===== config.mk =====
export PLATFORM = ihp-sg13g2
export DESIGN_NAME = mem_arbiter
export DESIGN_NICKNAME = d
export VERILOG_FILES = /design/src/rtl/mem_arbiter.sv
export SDC_FILE = /design/constraint.sdc
export NUM_CORES = 1
export LEC_CHECK = 0
export BUFFER_PORTS_ARGS = -buffer_cell sg13g2_buf_2
export CORE_UTILIZATION = 45
export CTS_CLUSTER_DIAMETER = 120
export DETAILED_ROUTE_END_ITERATION = 8
export PLACE_DENSITY = 0.8
export SLEW_MARGIN = 20
export SYNTH_ARGS = -nofsm -noshare
export SYNTH_HDL_FRONTEND = slang
export SYNTH_SLANG_ARGS = --single-unit
export TNS_END_PERCENT = 20

===== constraint.sdc =====
create_clock -name clk -period 1.4 [get_ports clk]
set_clock_uncertainty 0.1 [all_clocks]
set_input_delay 0 -clock clk [delete_from_list [all_inputs] [get_ports clk]]
set_output_delay 0 -clock clk [all_outputs]
set_load 0.02 [all_outputs]

===== src/rtl/mem_arbiter.sv =====
`default_nettype none
// ============================================================================
//  Module      : mem_arbiter
//  Description : Two-port arbiter that shares one single-outstanding memory
//                bus between an instruction-fetch port (IF) and a load/store
//                port (MEM). MEM normally has priority. A streak counter
//                guarantees that a waiting fetch wins after FAIR_LIMIT
//                consecutive MEM grants. Misaligned load/store requests are
//                answered with an error and never reach the bus.
//
//  Ports       : clk, rst                    - clock, synchronous active-high reset
//                if_req/if_addr              - fetch request (word read)
//                if_ready/if_rdata           - fetch completion and data
//                mem_req/we/size/addr/wdata  - load/store request
//                mem_ready/rdata/err         - load/store completion, data, error
//                bus_req/we/size/addr/wdata  - registered bus transaction controls
//                bus_ack/bus_rdata           - bus completion and read data
//
//  Revision    : 1.0 - initial release
// ============================================================================
module mem_arbiter #(
    parameter int FAIR_LIMIT = 4
) (
    input  logic        clk,
    input  logic        rst,

    input  logic        if_req,
    input  logic [31:0] if_addr,
    output logic        if_ready,
    output logic [31:0] if_rdata,

    input  logic        mem_req,
    input  logic        mem_we,
    input  logic [1:0]  mem_size,
    input  logic [31:0] mem_addr,
    input  logic [31:0] mem_wdata,
    output logic        mem_ready,
    output logic [31:0] mem_rdata,
    output logic        mem_err,

    output logic        bus_req,
    output logic        bus_we,
    output logic [1:0]  bus_size,
    output logic [31:0] bus_addr,
    output logic [31:0] bus_wdata,
    input  logic        bus_ack,
    input  logic [31:0] bus_rdata
);

    localparam int                      c_STREAK_W   = $clog2(FAIR_LIMIT + 1);
    localparam logic [c_STREAK_W-1:0]   c_STREAK_MAX = c_STREAK_W'(FAIR_LIMIT);
    localparam logic [c_STREAK_W-1:0]   c_STREAK_ONE = c_STREAK_W'(1);

    typedef enum logic [1:0] {
        ST_IDLE     = 2'd0,
        ST_BUSY_IF  = 2'd1,
        ST_BUSY_MEM = 2'd2,
        ST_ERR      = 2'd3
    } state_t;

    state_t                  r_state;
    logic [c_STREAK_W-1:0]   r_streak;
    logic                    r_bus_req;
    logic                    r_bus_we;
    logic [1:0]              r_bus_size;
    logic [31:0]             r_bus_addr;
    logic [31:0]             r_bus_wdata;

    logic                    w_misaligned;
    logic                    w_if_wins;
    logic                    w_mem_grant;
    logic                    w_if_done;
    logic                    w_mem_done;
    logic                    w_err;
    logic [c_STREAK_W-1:0]   w_streak_inc;

    // Size 3 is reserved and is reported as misaligned.
    always_comb begin
        w_misaligned = 1'b0;
        case (mem_size)
            2'd0:    w_misaligned = 1'b0;
            2'd1:    w_misaligned = mem_addr[0];
            2'd2:    w_misaligned = (mem_addr[1:0] != 2'b00);
            default: w_misaligned = 1'b1;
        endcase
    end

    // IF wins when MEM is absent, or when MEM has already taken its full
    // quota of consecutive grants while IF was waiting.
    assign w_if_wins    = if_req && (!mem_req || (r_streak == c_STREAK_MAX));
    assign w_mem_grant  = mem_req && !w_if_wins;
    assign w_streak_inc = (r_streak == c_STREAK_MAX) ? c_STREAK_MAX
                                                     : (r_streak + c_STREAK_ONE);

    always_ff @(posedge clk) begin
        if (rst) begin
            r_state     <= ST_IDLE;
            r_streak    <= '0;
            r_bus_req   <= 1'b0;
            r_bus_we    <= 1'b0;
            r_bus_size  <= 2'd0;
            r_bus_addr  <= 32'd0;
            r_bus_wdata <= 32'd0;
        end else begin
            case (r_state)
                ST_IDLE: begin
                    if (w_mem_grant) begin
                        // Only grants that made a fetch wait extend the streak.
                        r_streak <= if_req ? w_streak_inc : '0;
                        if (w_misaligned) begin
                            r_state <= ST_ERR;
                        end else begin
                            r_state     <= ST_BUSY_MEM;
                            r_bus_req   <= 1'b1;
                            r_bus_we    <= mem_we;
                            r_bus_size  <= mem_size;
                            r_bus_addr  <= mem_addr;
                            r_bus_wdata <= mem_wdata;
                        end
                    end else if (if_req) begin
                        r_streak   <= '0;
                        r_state    <= ST_BUSY_IF;
                        r_bus_req  <= 1'b1;
                        r_bus_we   <= 1'b0;
                        r_bus_size <= 2'd2;
                        r_bus_addr <= if_addr;
                    end
                end
                ST_BUSY_IF, ST_BUSY_MEM: begin
                    // Completes to IDLE even if the requester has dropped.
                    if (bus_ack) begin
                        r_state   <= ST_IDLE;
                        r_bus_req <= 1'b0;
                    end
                end
                ST_ERR: begin
                    r_state <= ST_IDLE;
                end
                default: begin
                    r_state   <= ST_IDLE;
                    r_bus_req <= 1'b0;
                end
            endcase
        end
    end

    // Completion strobes are combinational on bus_ack; reset masks them so
    // an abandoned transaction never reports completion.
    assign w_if_done  = !rst && (r_state == ST_BUSY_IF)  && bus_ack;
    assign w_mem_done = !rst && (r_state == ST_BUSY_MEM) && bus_ack;
    assign w_err      = !rst && (r_state == ST_ERR);

    assign if_ready  = w_if_done;
    assign if_rdata  = w_if_done ? bus_rdata : 32'd0;
    assign mem_ready = w_mem_done || w_err;
    assign mem_err   = w_err;
    assign mem_rdata = w_mem_done ? bus_rdata : 32'd0;

    assign bus_req   = r_bus_req;
    assign bus_we    = r_bus_we;
    assign bus_size  = r_bus_size;
    assign bus_addr  = r_bus_addr;
    assign bus_wdata = r_bus_wdata;

endmodule
`default_nettype wire


=== Word level (Yosys, flattened, before mapping) ===
Index checks and enable logic that the tools add are counted.

* Bitwise gates (word level): 1
* $add $sub $neg: 1
* Multiplexer cells: 26
* Eq/ne operators: 10
* Reductions and logical operators: 23

{| class="wikitable"
|+ Operator list
! cell !! count
|-
| 32-bit two-way mux || 5
|-
| 2-bit two-way mux || 6
|-
| 3-bit two-way mux || 4
|-
| 1-bit two-way mux || 8
|-
| 1-bit logical AND || 7
|-
| 2-bit == test, second input constant || 3
|-
| 3-bit inequality test, second input constant || 2
|-
| 2-bit one-hot mux with 3 select lines || 1
|-
| 3-bit AND reduction || 2
|-
| 2-bit nonzero test || 3
|-
| 2-bit by 1-bit == test with 1-bit output, second input constant || 2
|-
| 2-bit zero test || 2
|-
| 2-bit inequality test, second input constant || 2
|-
| 2-bit AND reduction || 2
|-
| 4-bit AND reduction || 1
|-
| 3-bit by 1-bit adder with 3-bit output, second input constant || 1
|-
| 3-bit == test, second input constant || 1
|-
| 1-bit zero test || 3
|-
| 1-bit one-hot mux with 3 select lines || 1
|-
| 1-bit logical OR || 2
|-
| 1-bit one-hot mux with 2 select lines || 1
|-
| 2-bit OR reduction || 1
|-
| 1-bit NOT || 1
|}

* Output and inout port bits: 135
* Register bits after elaboration: 73

=== Depth between registers and ports, before layout ===
Gate-level depths: netlist of the first run.

* Depth in word-level cells: 7
* Gate-level depth with buffers: 9

=== Least setup slack after synthesis of the first run ===
Ideal clock, no wire load.

* Path kind: reg2reg
* Start point: register r_streak[0]
* End point: register r_bus_addr[12], in the netlist bus_addr[12]
* Cell stages (with the launch flop): 9
* Period minus slack after synthesis: 1.110 ns
* Required time: 1.169 ns
* Arrival: 0.880 ns
* Setup slack: 0.290 ns
* Cells stage by stage: dfrbpq_1 > buf_8 > nor2b_2 > a21oi_2 > buf_4 > buf_2 > mux2_1 > nor2_1 > nor3_2

* Longest elaborated chain between the ends: 7

{| class="wikitable"
|+ Ends and longest elaborated chain
! what !! RTL line !! source
|-
| start: declaration || 62 || <nowiki>logic [c_STREAK_W-1:0] r_streak;</nowiki>
|-
| start signal: assignment || 109 || <nowiki>r_streak <= if_req ? w_streak_inc : '0;</nowiki>
|-
| 3-bit == test * || 90 || <nowiki>assign w_if_wins = if_req && (!mem_req || (r_streak == c_STREAK_MAX));</nowiki>
|-
| 1-bit logical OR * || 90 ||
|-
| 1-bit logical AND * || 90 ||
|-
| 1-bit zero test * || 91 || <nowiki>assign w_mem_grant = mem_req && !w_if_wins;</nowiki>
|-
| 1-bit logical AND * || 91 ||
|-
| 2-bit inequality test (no line) / 2-bit nonzero test (equally long branches) || n/a ||
|-
| 3-bit AND reduction (no line) || n/a ||
|-
| end signal: assignment || 117 || <nowiki>r_bus_addr <= mem_addr;</nowiki>
|-
| end signal: assignment || 126 || <nowiki>r_bus_addr <= if_addr;</nowiki>
|-
| end: declaration || 66 || <nowiki>logic [31:0] r_bus_addr;</nowiki>
|}

Mark *: on every way between the ends. The rest lies on a longest branch, timed or not.
A chain may end at the register's enable or synchronous reset.

=== Worst setup path after layout of the first run ===
* Start point: register r_state[1]
* End point: output port mem_rdata[7]

* Longest elaborated chain between the ends: 4

{| class="wikitable"
|+ Ends and longest elaborated chain
! what !! RTL line !! source
|-
| start: declaration || 61 || <nowiki>state_t r_state;</nowiki>
|-
| start signal: assignment || 97 || <nowiki>r_state <= ST_IDLE;</nowiki>
|-
| start signal: assignment || 111 || <nowiki>r_state <= ST_ERR;</nowiki>
|-
| start signal: assignment || 113 || <nowiki>r_state <= ST_BUSY_MEM;</nowiki>
|-
| 2-bit == test || 150 || <nowiki>assign w_mem_done = !rst && (r_state == ST_BUSY_MEM) && bus_ack;</nowiki>
|-
| 1-bit logical AND (2 in a row) || 150 ||
|-
| 32-bit two-way mux || 157 || <nowiki>assign mem_rdata = w_mem_done ? bus_rdata : 32'd0;</nowiki>
|-
| end: declaration || 38 || <nowiki>output logic [31:0] mem_rdata,</nowiki>
|}

No other way between the ends.

==> results of run 1 <==
==> worst max-delay path, stage by stage, from the launching register on <==
cell and delay [ps]:
sg13g2_dfrbpq_2 230, sg13g2_nor2b_2 130, sg13g2_and3_2 190, sg13g2_buf_2 140
sg13g2_and2_1 110, sg13g2_buf_2 100
==> kinds of logic (layout without fill, tap and decap cells) <==
kind of cell,Yosys count,in the layout,share of synthesized area
other cells,1,73,0.000955
xor+xnor,1,1,0.00191
compound gates,50,50,0.0632
mux,32,32,0.0764
buf+inv,41,458,0.0783
simple gates,256,256,0.309
flops,73,73,0.470
==> what timing repair did <==
action,in CTS,in global routing
pin swaps,1,2
setup buffers,2,2
hold buffers,105,0
gates resized for setup,4,18
hold endpoints to repair,73,0
cloned,0,0
endpoints found under the setup margin,60,88
==> path summary, 6_finish.rpt <==
| check | start | end | depth (start not counted) |
|---|---|---|---|
| max | r_state[1] | mem_rdata[7] | 5 |
| min | bus_rdata[31] | mem_rdata[31] | 3 |
| max reg2reg | r_streak[2] | bus_addr[4] | 6 |
| min reg2reg | bus_wdata[13] | bus_wdata[13] | 2 |
==> stage by stage <==
step / power [mW] / setup WS, ps
after floorplan: 3.70 / 290
after global placement: 4.01 / 144
after detailed placement: 4.04 / 72.7
after CTS: 5.69 / 24.4
after global routing: 5.93 / -1.96
final: 5.73 / 70.5
==> sequential cells by signal, summed over array words and instances, names as in the netlist <==
| signal | flops |
|---|---|
| r_state | 2 |
| bus_we | 1 |
| bus_addr | 32 |
| bus_size | 2 |
| bus_req | 1 |
| r_streak | 3 |
| bus_wdata | 32 |
==> report_power, final <==
group	total, mW	switching [mW]	internal, mW
clock network	1.47	0.593	0.875
registers	3.11	0.0671	3.04
logic	1.15	0.576	0.576
==> final cells by class <==
class	instances	area share
inverter	4	0.00172
multi-input combinational	339	0.271
clock buffer	17	0.0309
tie	73	0.0418
timing repair buffer	430	0.369
sequential	73	0.283
clock inverter	7	0.00301
==> routing by layer <==
metal   global-route usage  up-vias  wire [um]  share of wire
Metal1                   -     2436          -              -
Metal2               0.336     2291      13600           0.53
Metal4              0.0184        0       1760          0.069
Metal3               0.160      218      10200           0.40
Metal5                   0        -          0              0
==> cells in the mapped netlist (all sizes together), types with 2 or more instances <==
library cell / number / share of area
nor2: 73 / 0.071
inv: 4 / 0.0029
nand2: 65 / 0.062
nor2b: 5 / 0.0069
and2: 66 / 0.079
mux2: 32 / 0.076
a21o: 2 / 0.0033
a22oi: 2 / 0.0029
or2: 2 / 0.0024
nand3b: 2 / 0.0033
o21ai: 4 / 0.0048
a21oi: 41 / 0.050
nor4: 3 / 0.0072
dfrbpq: 73 / 0.47
nor3: 35 / 0.070
nand2b: 3 / 0.0043
buf: 37 / 0.075
==> results.json, run 1 <==
{
  "status": "finished with violations",
  "violations": "fanout limit",
  "fmax_mhz": 752,
  "hold_viol_final": 0,
  "cellPowerDensity_nw_per_um2": 452,
  "grt_antenna_before_repair": 0,
  "final_area_um2": 12700,
  "worst_slew_margin_rel": 0.894,
  "overall_fraction_of_global_route_tracks_in_use": 0.123,
  "floorplan.die_area_um2": 27200,
  "critical_path.startpoint_type": "flop",
  "cts_tree": "done",
  "wire_per_inst_um": 27.1,
  "regToRegSetupSlack_ps": 90,
  "syn_area_per_cell_um2": 16.7,
  "regArea_um2": 3580,
  "vdd_drop_max_mv": 9.72,
  "path_clk_slew_ps": 30,
  "postSynthCellCount": 454,
  "ioPinCount": 271,
  "n_antenna_cell": 0,
  "setup-tns-final_ps": 0,
  "dr.pass1.iters": 5,
  "maximum_fanout_count_along_the_critical_path": 8,
  "floorplan.initialDensity": 0.456,
  "cts_max_level": 4,
  "syn_to_final_growth_pct": 66.7,
  "worstSetupPathType": "reg -> out",
  "remaining_drc_errors": 0,
  "nets": 1074,
  "worst_pin_slew_ps": 265,
  "die_h_um": 165,
  "postSynthRegisterBits": 73,
  "wl_um": 25600,
  "fraction_of_final_layout_cells_with_drive_strength_greater_than_1": 0.373,
  "crit_arrival_ps": 1230,
  "routed-via-count": 4945,
  "rows": 34,
  "power.static_leakage_nw": 370,
  "numPortBuffers": 270,
  "cts-root-buf": "sg13g2_buf_4",
  "number_of_max_fanout_violations_in_the_final_report": 1,
  "die_w_um": 165,
  "final_cell_count_no_fill": 943,
  "final.fill_count": 682,
  "layout.cells.most_common_list": "sg13g2_buf_2, sg13g2_dlygate4sd3_1, sg13g2_tiehi",
  "detail_routed_via_count_per_cell": 5.24,
  "post_synthesis_sequential_area_ratio": 0.470,
  "floorplan.tapcells": 0,
  "place_area_um2": 10400,
  "synth_cell_area_um2": 7600,
  "yosysWarningCount": 1,
  "cts.sink_count": 73,
  "element_type_at_the_critical_path_end": "output pin",
  "globalRoute.totalOverflow": 0,
  "finalMaxSlewViolations": 0,
  "place.detailed.instances": 810,
  "worstSkewPairLatency_ps": 330,
  "final_common_cell": "sg13g2_buf_2",
  "number_of_global_route_vias_before_repair": 4913,
  "grt_start_max_net_pins": 17,
  "maxCapViolations": 0,
  "design.core.area_um2": 16700,
  "routability_congestion": 0.591,
  "postLayoutCoreUtil": 0.761,
  "finalCriticalPeriod_ps": 1330,
  "cp.required_ps": 1300,
  "post_synth_top_flop": "sg13g2_dfrbpq_1",
  "grt_first_pass_wirelength_um": 36800,
  "cts.path.max_buffers": 2,
  "timing.hold.ws_ps": 116,
  "post-dp-hpwl_um": 17900,
  "antenna_left": 0,
  "synth_cell_type_count": 31,
  "cts_made_buffers": 17,
  "hold_path_class": "in -> out",
  "multi_input_comb_area_um2": 3430,
  "timing.final.setup_violations": 0,
  "unrepaired_setup_endpoints_after_global_routing": "true",
  "layout_worst_path_cycle_share": 0.950,
  "first_iteration_detailed_routing_drc_count": 310
}
Power figures use the tool's default switching activity.
==> inputs of run 2 (changes only) <==
--- a/config.mk
+++ b/config.mk
@@ -5,11 +5,12 @@
 export SDC_FILE = /design/constraint.sdc
 export NUM_CORES = 1
 export LEC_CHECK = 0
+export ABC_AREA = 1
 export BUFFER_PORTS_ARGS = -buffer_cell sg13g2_buf_2
 export CORE_UTILIZATION = 45
 export CTS_CLUSTER_DIAMETER = 120
 export DETAILED_ROUTE_END_ITERATION = 8
-export PLACE_DENSITY = 0.8
+export PLACE_DENSITY = 0.84
 export SLEW_MARGIN = 20
 export SYNTH_ARGS = -nofsm -noshare
 export SYNTH_HDL_FRONTEND = slang
==> run 2 against run 1 <==
- the run still ends with fanout limit unresolved
- synthesized area rose by 11%
- clock power about the same
- cell area increased by 9.2%
- register-to-register slack worse by 90 ps
- wire length increased by 14%
- count of clock-buffer cells in the layout did not move
- critical endpoint is now bus_addr[21]
- largest cell class unchanged
==> results.json, run 2 <==
{
  "fraction_of_final_layout_cells_with_drive_strength_greater_than_1": 0.344,
  "number_of_max_fanout_violations_in_the_final_report": 1,
  "syn_to_final_growth_pct": 63.5,
  "fmax_mhz": 715,
  "synth.largest_area_cell": "sg13g2_dfrbpq_1",
  "globalRoute.totalOverflow": 0,
  "critical_path.startpoint_type": "flop",
  "syn_area_per_cell_um2": 12.8,
  "unrepaired_setup_endpoints_after_global_routing": "true",
  "ioPinCount": 271,
  "power.static_leakage_nw": 392,
  "r2r_start": "r_streak[0]",
  "wire_per_inst_um": 25.1,
  "cp.required_ps": 1490,
  "wl_um": 29100,
  "r2r_end": "bus_addr[21]",
  "nets": 1293,
  "critPathCapture": "bus_addr[21]",
  "cts-root-buf": "sg13g2_buf_4",
  "detail_routed_via_count_per_cell": 5.09,
  "n_antenna_cell": 0,
  "design.core.area_um2": 18100,
  "first_iteration_detailed_routing_drc_count": 361,
  "cts.sink_count": 73,
  "postSynthCellCount": 663,
  "violations": "fanout limit",
  "setup-tns-final_ps": 0,
  "maximum_fanout_count_along_the_critical_path": 8,
  "cp-startpoint": "r_streak[0]",
  "p_switching_mw": 1.39,
  "post-dp-hpwl_um": 19400,
  "crit_arrival_ps": 1490,
  "clkPwrFrac": 0.247,
  "cts_made_buffers": 17,
  "post_synth_top_flop": "sg13g2_dfrbpq_1",
  "hold_path_class": "in -> out",
  "metal2_routed_length_um": 14200,
  "die_h_um": 172,
  "timing.final.setup_violations": 0,
  "synth_cell_type_count": 21,
  "regToRegSetupSlack_ps": 2,
  "cts_tree": "done",
  "cellPowerDensity_nw_per_um2": 434,
  "internal_power_summed_over_all_cells_mw": 4.61,
  "yosysMostFrequentCell": "sg13g2_nor2_1",
  "detailroute.wirelength.metal4_um": 3260,
  "finalMaxSlewViolations": 0,
  "worst_pin_slew_ps": 257,
  "cts_max_level": 4,
  "die_w_um": 172,
  "worstSkewPairLatency_ps": 330,
  "grt_first_pass_wirelength_um": 41400,
  "ys_top_cells_by_count": "sg13g2_nor2_1, sg13g2_inv_1, sg13g2_nand2_1",
  "numPortBuffers": 270,
  "overall_fraction_of_global_route_tracks_in_use": 0.126,
  "route.metal3.wl_um": 11600,
  "worstSetupPathType": "reg -> reg",
  "dr.pass1.iters": 5,
  "finalCriticalPeriod_ps": 1400,
  "final_common_cell": "sg13g2_buf_2",
  "grt_start_max_net_pins": 17,
  "floorplan.tapcells": 0,
  "remaining_drc_errors": 0,
  "path_clk_slew_ps": 40,
  "floorplan.die_area_um2": 29600,
  "reg2regPathDepth": 8,
  "power.switching_fraction": 0.232,
  "postSynthRegisterBits": 73,
  "post_synthesis_sequential_area_ratio": 0.423,
  "cts.path.max_buffers": 2,
  "element_type_at_the_critical_path_end": "flop",
  "routed-via-count": 5917,
  "worst_slew_margin_rel": 0.897,
  "top_layer_used": "Metal5",
  "synth_cell_area_um2": 8460,
  "floorplan.initialDensity": 0.468,
  "power.combinational.fraction": 0.227,
  "rows": 35,
  "design_power_total_mw": 6.01,
  "hold_viol_final": 0,
  "maxCapViolations": 0,
  "number_of_global_route_vias_before_repair": 5727,
  "status": "finished with violations",
  "vdd_drop_max_mv": 9.12,
  "yosysWarningCount": 1,
  "netlist_top_cells_area": "sg13g2_dfrbpq_1, sg13g2_nor2_1, sg13g2_nand2_1",
  "layout_worst_path_cycle_share": 0.998,
  "antenna_left": 0,
  "layout.cells.most_common_list": "sg13g2_buf_2, sg13g2_nor2_1, sg13g2_inv_1",
  "seq_pwr_share": 0.526,
  "routability_congestion": 0.545,
  "grt_antenna_before_repair": 0,
  "synth_top_cell_area_share": 0.423
}
==> run 2: changes by cell type in the layout (fill, tap and decap cells not counted), sizes merged, moves of 6 or more <==
cell and delta:
nor2 +102, and2 -66, nand2 +42, buf +11
inv +104, mux2 -32, nor2b +63, nand3 +6
==> run 2: how the worst min path moves through the flow <==
stage | startpoint | endpoint | slack (ps) | depth (start not counted)
after detailed placement | mem_wdata[11] | bus_wdata[11] | 100 | 3
after global placement | mem_wdata[24] | bus_wdata[24] | 100 | 3
after global routing | mem_wdata[15] | bus_wdata[15] | 130 | 4
final | bus_rdata[12] | mem_rdata[12] | 120 | 4
after CTS | bus_rdata[5] | mem_rdata[5] | 120 | 4
after floorplan | rst | mem_err | -40 | 1
==> run 2: final cells by class <==
class	instances	area (um^2)
Clock inverter	7	38.1
Sequential cell	73	3580
Multi-Input combinational cell	441	3880
Inverter	108	597
Tie cell	73	530
Timing Repair Buffer	443	4830
Clock buffer	17	392
Fill cell	784	4260
==> run 2: worst max-delay path, stage by stage, from the launching register on <==
cell,delay (ps)
sg13g2_dfrbpq_1,200
sg13g2_nor2_2,60
sg13g2_nand3_1,170
sg13g2_nand3_1,120
sg13g2_nand2_2,140
sg13g2_buf_2,170
sg13g2_nand2_1,80
sg13g2_nand2_1,120
sg13g2_nor2b_1,100
==> run 2: kinds of logic after synthesis <==
group,after synthesis,share of synthesized area
compound gates,39,0.0418
xor+xnor,2,0.00343
buf+inv,148,0.122
flops,73,0.423
other cells,1,0.000857
simple gates,400,0.409
==> run 2: metal layers <==
| layer | GRT usage | vias to the layer above |
|---|---|---|
| Metal3 | 0.169 | 360 |
| Metal5 | 0 | - |
| Metal4 | 0.0230 | 2 |
| Metal2 | 0.334 | 2616 |
| Metal1 | - | 2939 |
==> run 2: power by group through the flow <==
stage | clock, mW | combinational [mW] | sequential (mW)
final | 1.48 | 1.37 | 3.16
after global routing | 1.60 | 1.48 | 3.17
after CTS | 1.50 | 1.29 | 3.15
after detailed placement | 0 | 1.10 | 3.18
after global placement | 0 | 1.07 | 3.18
after floorplan | 0 | 0.569 | 3.28
==> run 2: stage by stage <==
stage	setup slack (ps)	utilization	area, um^2	instances	hold WS (ps)
4_1_cts	16.4	0.759	13700	1159	124
3_3_place_gp	90.3	0.635	11500	1025	105
3_5_place_dp	44.4	0.635	11500	1025	101
5_1_grt	-93.0	0.765	13800	1162	133
6_report	2.11	0.765	13800	1162	124
2_1_floorplan	233	-	8990	735	-35.0
==> run 2: timing repair <==
| action | 4_1_cts | 5_1_grt |
|---|---|---|
| gates resized for setup | 4 | 35 |
| setup endpoints to repair | 40 | 84 |
| hold buffers | 108 | 0 |
| pin swaps | 1 | 2 |
| endpoints found under the hold margin | 73 | 0 |
| setup buffers | 2 | 4 |
==> inputs of run 3 (changes only) <==
--- a/config.mk
+++ b/config.mk
@@ -8,10 +8,10 @@
 export ABC_AREA = 1
 export BUFFER_PORTS_ARGS = -buffer_cell sg13g2_buf_2
 export CORE_UTILIZATION = 45
+export CTS_BUF_LIST = sg13g2_buf_4 sg13g2_buf_8 sg13g2_buf_16
 export CTS_CLUSTER_DIAMETER = 120
 export DETAILED_ROUTE_END_ITERATION = 8
 export PLACE_DENSITY = 0.84
-export SLEW_MARGIN = 20
 export SYNTH_ARGS = -nofsm -noshare
 export SYNTH_HDL_FRONTEND = slang
 export SYNTH_SLANG_ARGS = --single-unit
==> run 3 against run 2 <==
- the flow finishes with violations (fanout limit, setup timing)
- global-route usage grew 0.22 points
- wire length is 3.4% higher
- worst hold slack worse by 95 ps
- power rose by 17%
- sequential share of layout area fell by 1.2 points
- cell count up 0.69%
==> results.json, run 3 (synthesized netlist as in run 2, its figures left out) <==
{
  "cts_max_level": 4,
  "maxCapViolations": 0,
  "layout.cells.most_common_list": "sg13g2_buf_2, sg13g2_nor2_1, sg13g2_inv_1",
  "routed-via-count": 6013,
  "critical_path.startpoint_type": "flop",
  "cts_tree": "done",
  "r2r_end": "bus_addr[14]",
  "hold_end": "bus_wdata[0]",
  "final_cell_count_no_fill": 1170,
  "post-dp-hpwl_um": 19400,
  "routability_congestion": 0.545,
  "antenna_left": 0,
  "regToRegSetupSlack_ps": -0.4,
  "number_of_max_fanout_violations_in_the_final_report": 1,
  "floorplan.die_area_um2": 29600,
  "cp.required_ps": 1620,
  "fmax_mhz": 714,
  "power.static_leakage_nw": 375,
  "r2r_start": "r_streak[1]",
  "crit_arrival_ps": 1620,
  "cts-root-buf": "sg13g2_buf_4",
  "final_common_cell": "sg13g2_buf_2",
  "globalRoute.totalOverflow": 0,
  "reg2regPathDepth": 10,
  "ioPinCount": 271,
  "worst_slew_margin_rel": 0.873,
  "design.core.area_um2": 18100,
  "grt_first_pass_wirelength_um": 42300,
  "floorplan.initialDensity": 0.468,
  "unrepaired_setup_endpoints_after_global_routing": "true",
  "grt_start_max_net_pins": 17,
  "n_antenna_cell": 0,
  "place_area_um2": 11500,
  "vdd_drop_max_mv": 6.17,
  "syn_to_final_growth_pct": 71.5,
  "rows": 35,
  "grt_antenna_before_repair": 0,
  "fraction_of_final_layout_cells_with_drive_strength_greater_than_1": 0.362,
  "first_iteration_detailed_routing_drc_count": 468,
  "finalMaxSlewViolations": 0,
  "cts.sink_count": 73,
  "numPortBuffers": 270,
  "wire_per_inst_um": 25.8,
  "number_of_global_route_vias_before_repair": 5742,
  "min-delay-start": "mem_wdata[0]",
  "nets": 1301,
  "layout_worst_path_cycle_share": 1.00,
  "cts_made_buffers": 17,
  "cellPowerDensity_nw_per_um2": 486,
  "path_clk_slew_ps": 40,
  "maximum_fanout_count_along_the_critical_path": 7,
  "place.detailed.instances": 1025,
  "overall_fraction_of_global_route_tracks_in_use": 0.128,
  "floorplan.tapcells": 0,
  "finalCriticalPeriod_ps": 1400,
  "die_w_um": 172,
  "worst_pin_slew_ps": 320,
  "element_type_at_the_critical_path_end": "flop",
  "final.fill_count": 699,
  "status": "finished with violations",
  "post-route-worst-setup-slack_ps": -0.381,
  "cts.path.max_buffers": 2,
  "violations": "fanout limit, setup timing",
  "hold_viol_final": 0,
  "wl_um": 30100,
  "timing.hold.worst_path_depth": 4,
  "hold_path_class": "in -> reg",
  "dr.pass1.iters": 5,
  "worstSetupPathType": "reg -> reg",
  "detail_routed_via_count_per_cell": 5.14,
  "final_area_um2": 14500,
  "die_h_um": 172,
  "remaining_drc_errors": 0,
  "worstSkewPairLatency_ps": 450,
  "timing.final.setup_violations": 2
}
-- run 3: cell count changes in the layout (fill, tap and decap cells not counted), sizes merged --
cell         previous run  this run
buf                   353       362
dlygate4sd3           107       106
-- run 3: worst max-delay path by stage --
stage | cells after the start | startpoint | endpoint | slack [ps]
finish | 10 | r_streak[1] | bus_addr[14] | -0.4
global route | 9 | r_streak[1] | bus_wdata[8] | -80
CTS | 7 | r_state[0] | mem_rdata[24] | -6
detailed placement | 10 | r_streak[0] | bus_addr[14] | 40
global placement | 10 | r_streak[0] | bus_addr[31] | 90
floorplan | 11 | r_streak[0] | bus_addr[10] | 230
-- run 3: area by class of cell --
| class | instances | area [um^2] | area share |
|---|---|---|---|
| Inverter | 108 | 602 | 0.0415 |
| Clock buffer | 17 | 740 | 0.0510 |
| Tie cell | 73 | 530 | 0.0365 |
| Multi-Input combinational cell | 441 | 3960 | 0.273 |
| Clock inverter | 7 | 38.1 | 0.00262 |
| Timing Repair Buffer | 451 | 5060 | 0.349 |
| Sequential cell | 73 | 3580 | 0.247 |
-- run 3: critical path: stages, from the launching register on --
cell and delay (ps):
sg13g2_dfrbpq_1 200, sg13g2_nor2_2 50, sg13g2_nand3_1 150, sg13g2_buf_1 110, sg13g2_nand3_1 60, sg13g2_nand2_2 140, sg13g2_buf_1 100, sg13g2_buf_1 100
sg13g2_nand2_1 50, sg13g2_nand2_1 110, sg13g2_nor2b_2 90
-- run 3: metrics by stage --
step           power, mW  setup TNS (ps)  setup WS [ps]  hold WS (ps)   util
2_1_floorplan       3.85               0            233         -35.0      -
3_3_place_gp        4.25               0           90.3           105  0.635
3_5_place_dp        4.28               0           44.4           101  0.635
4_1_cts             6.98           -9.09          -5.99          6.98  0.780
5_1_grt             7.32           -1430          -78.7          4.98  0.802
6_report            7.06          -0.634         -0.381          29.0  0.802
-- run 3: timing repair --
item,CTS,global route
pin swaps,2,6
setup endpoints to repair,60,94
resized for setup,18,63
hold endpoints to repair,73,0
setup buffers,3,12
hold buffers,107,0
-- run 3: power breakdown --
part	internal, mW	switching (mW)	total (mW)
Clock	1.76	0.737	2.49
Combinational	0.678	0.724	1.40
Sequential	3.08	0.0807	3.16
Total	5.51	1.54	7.06
-- run 3: metal layers --
layer,up-vias,routed length (um),global-route usage
Metal5,-,33,0
Metal3,357,11800,0.172
Metal2,2698,15300,0.342
Metal4,5,3010,0.0207
Metal1,2953,-,-
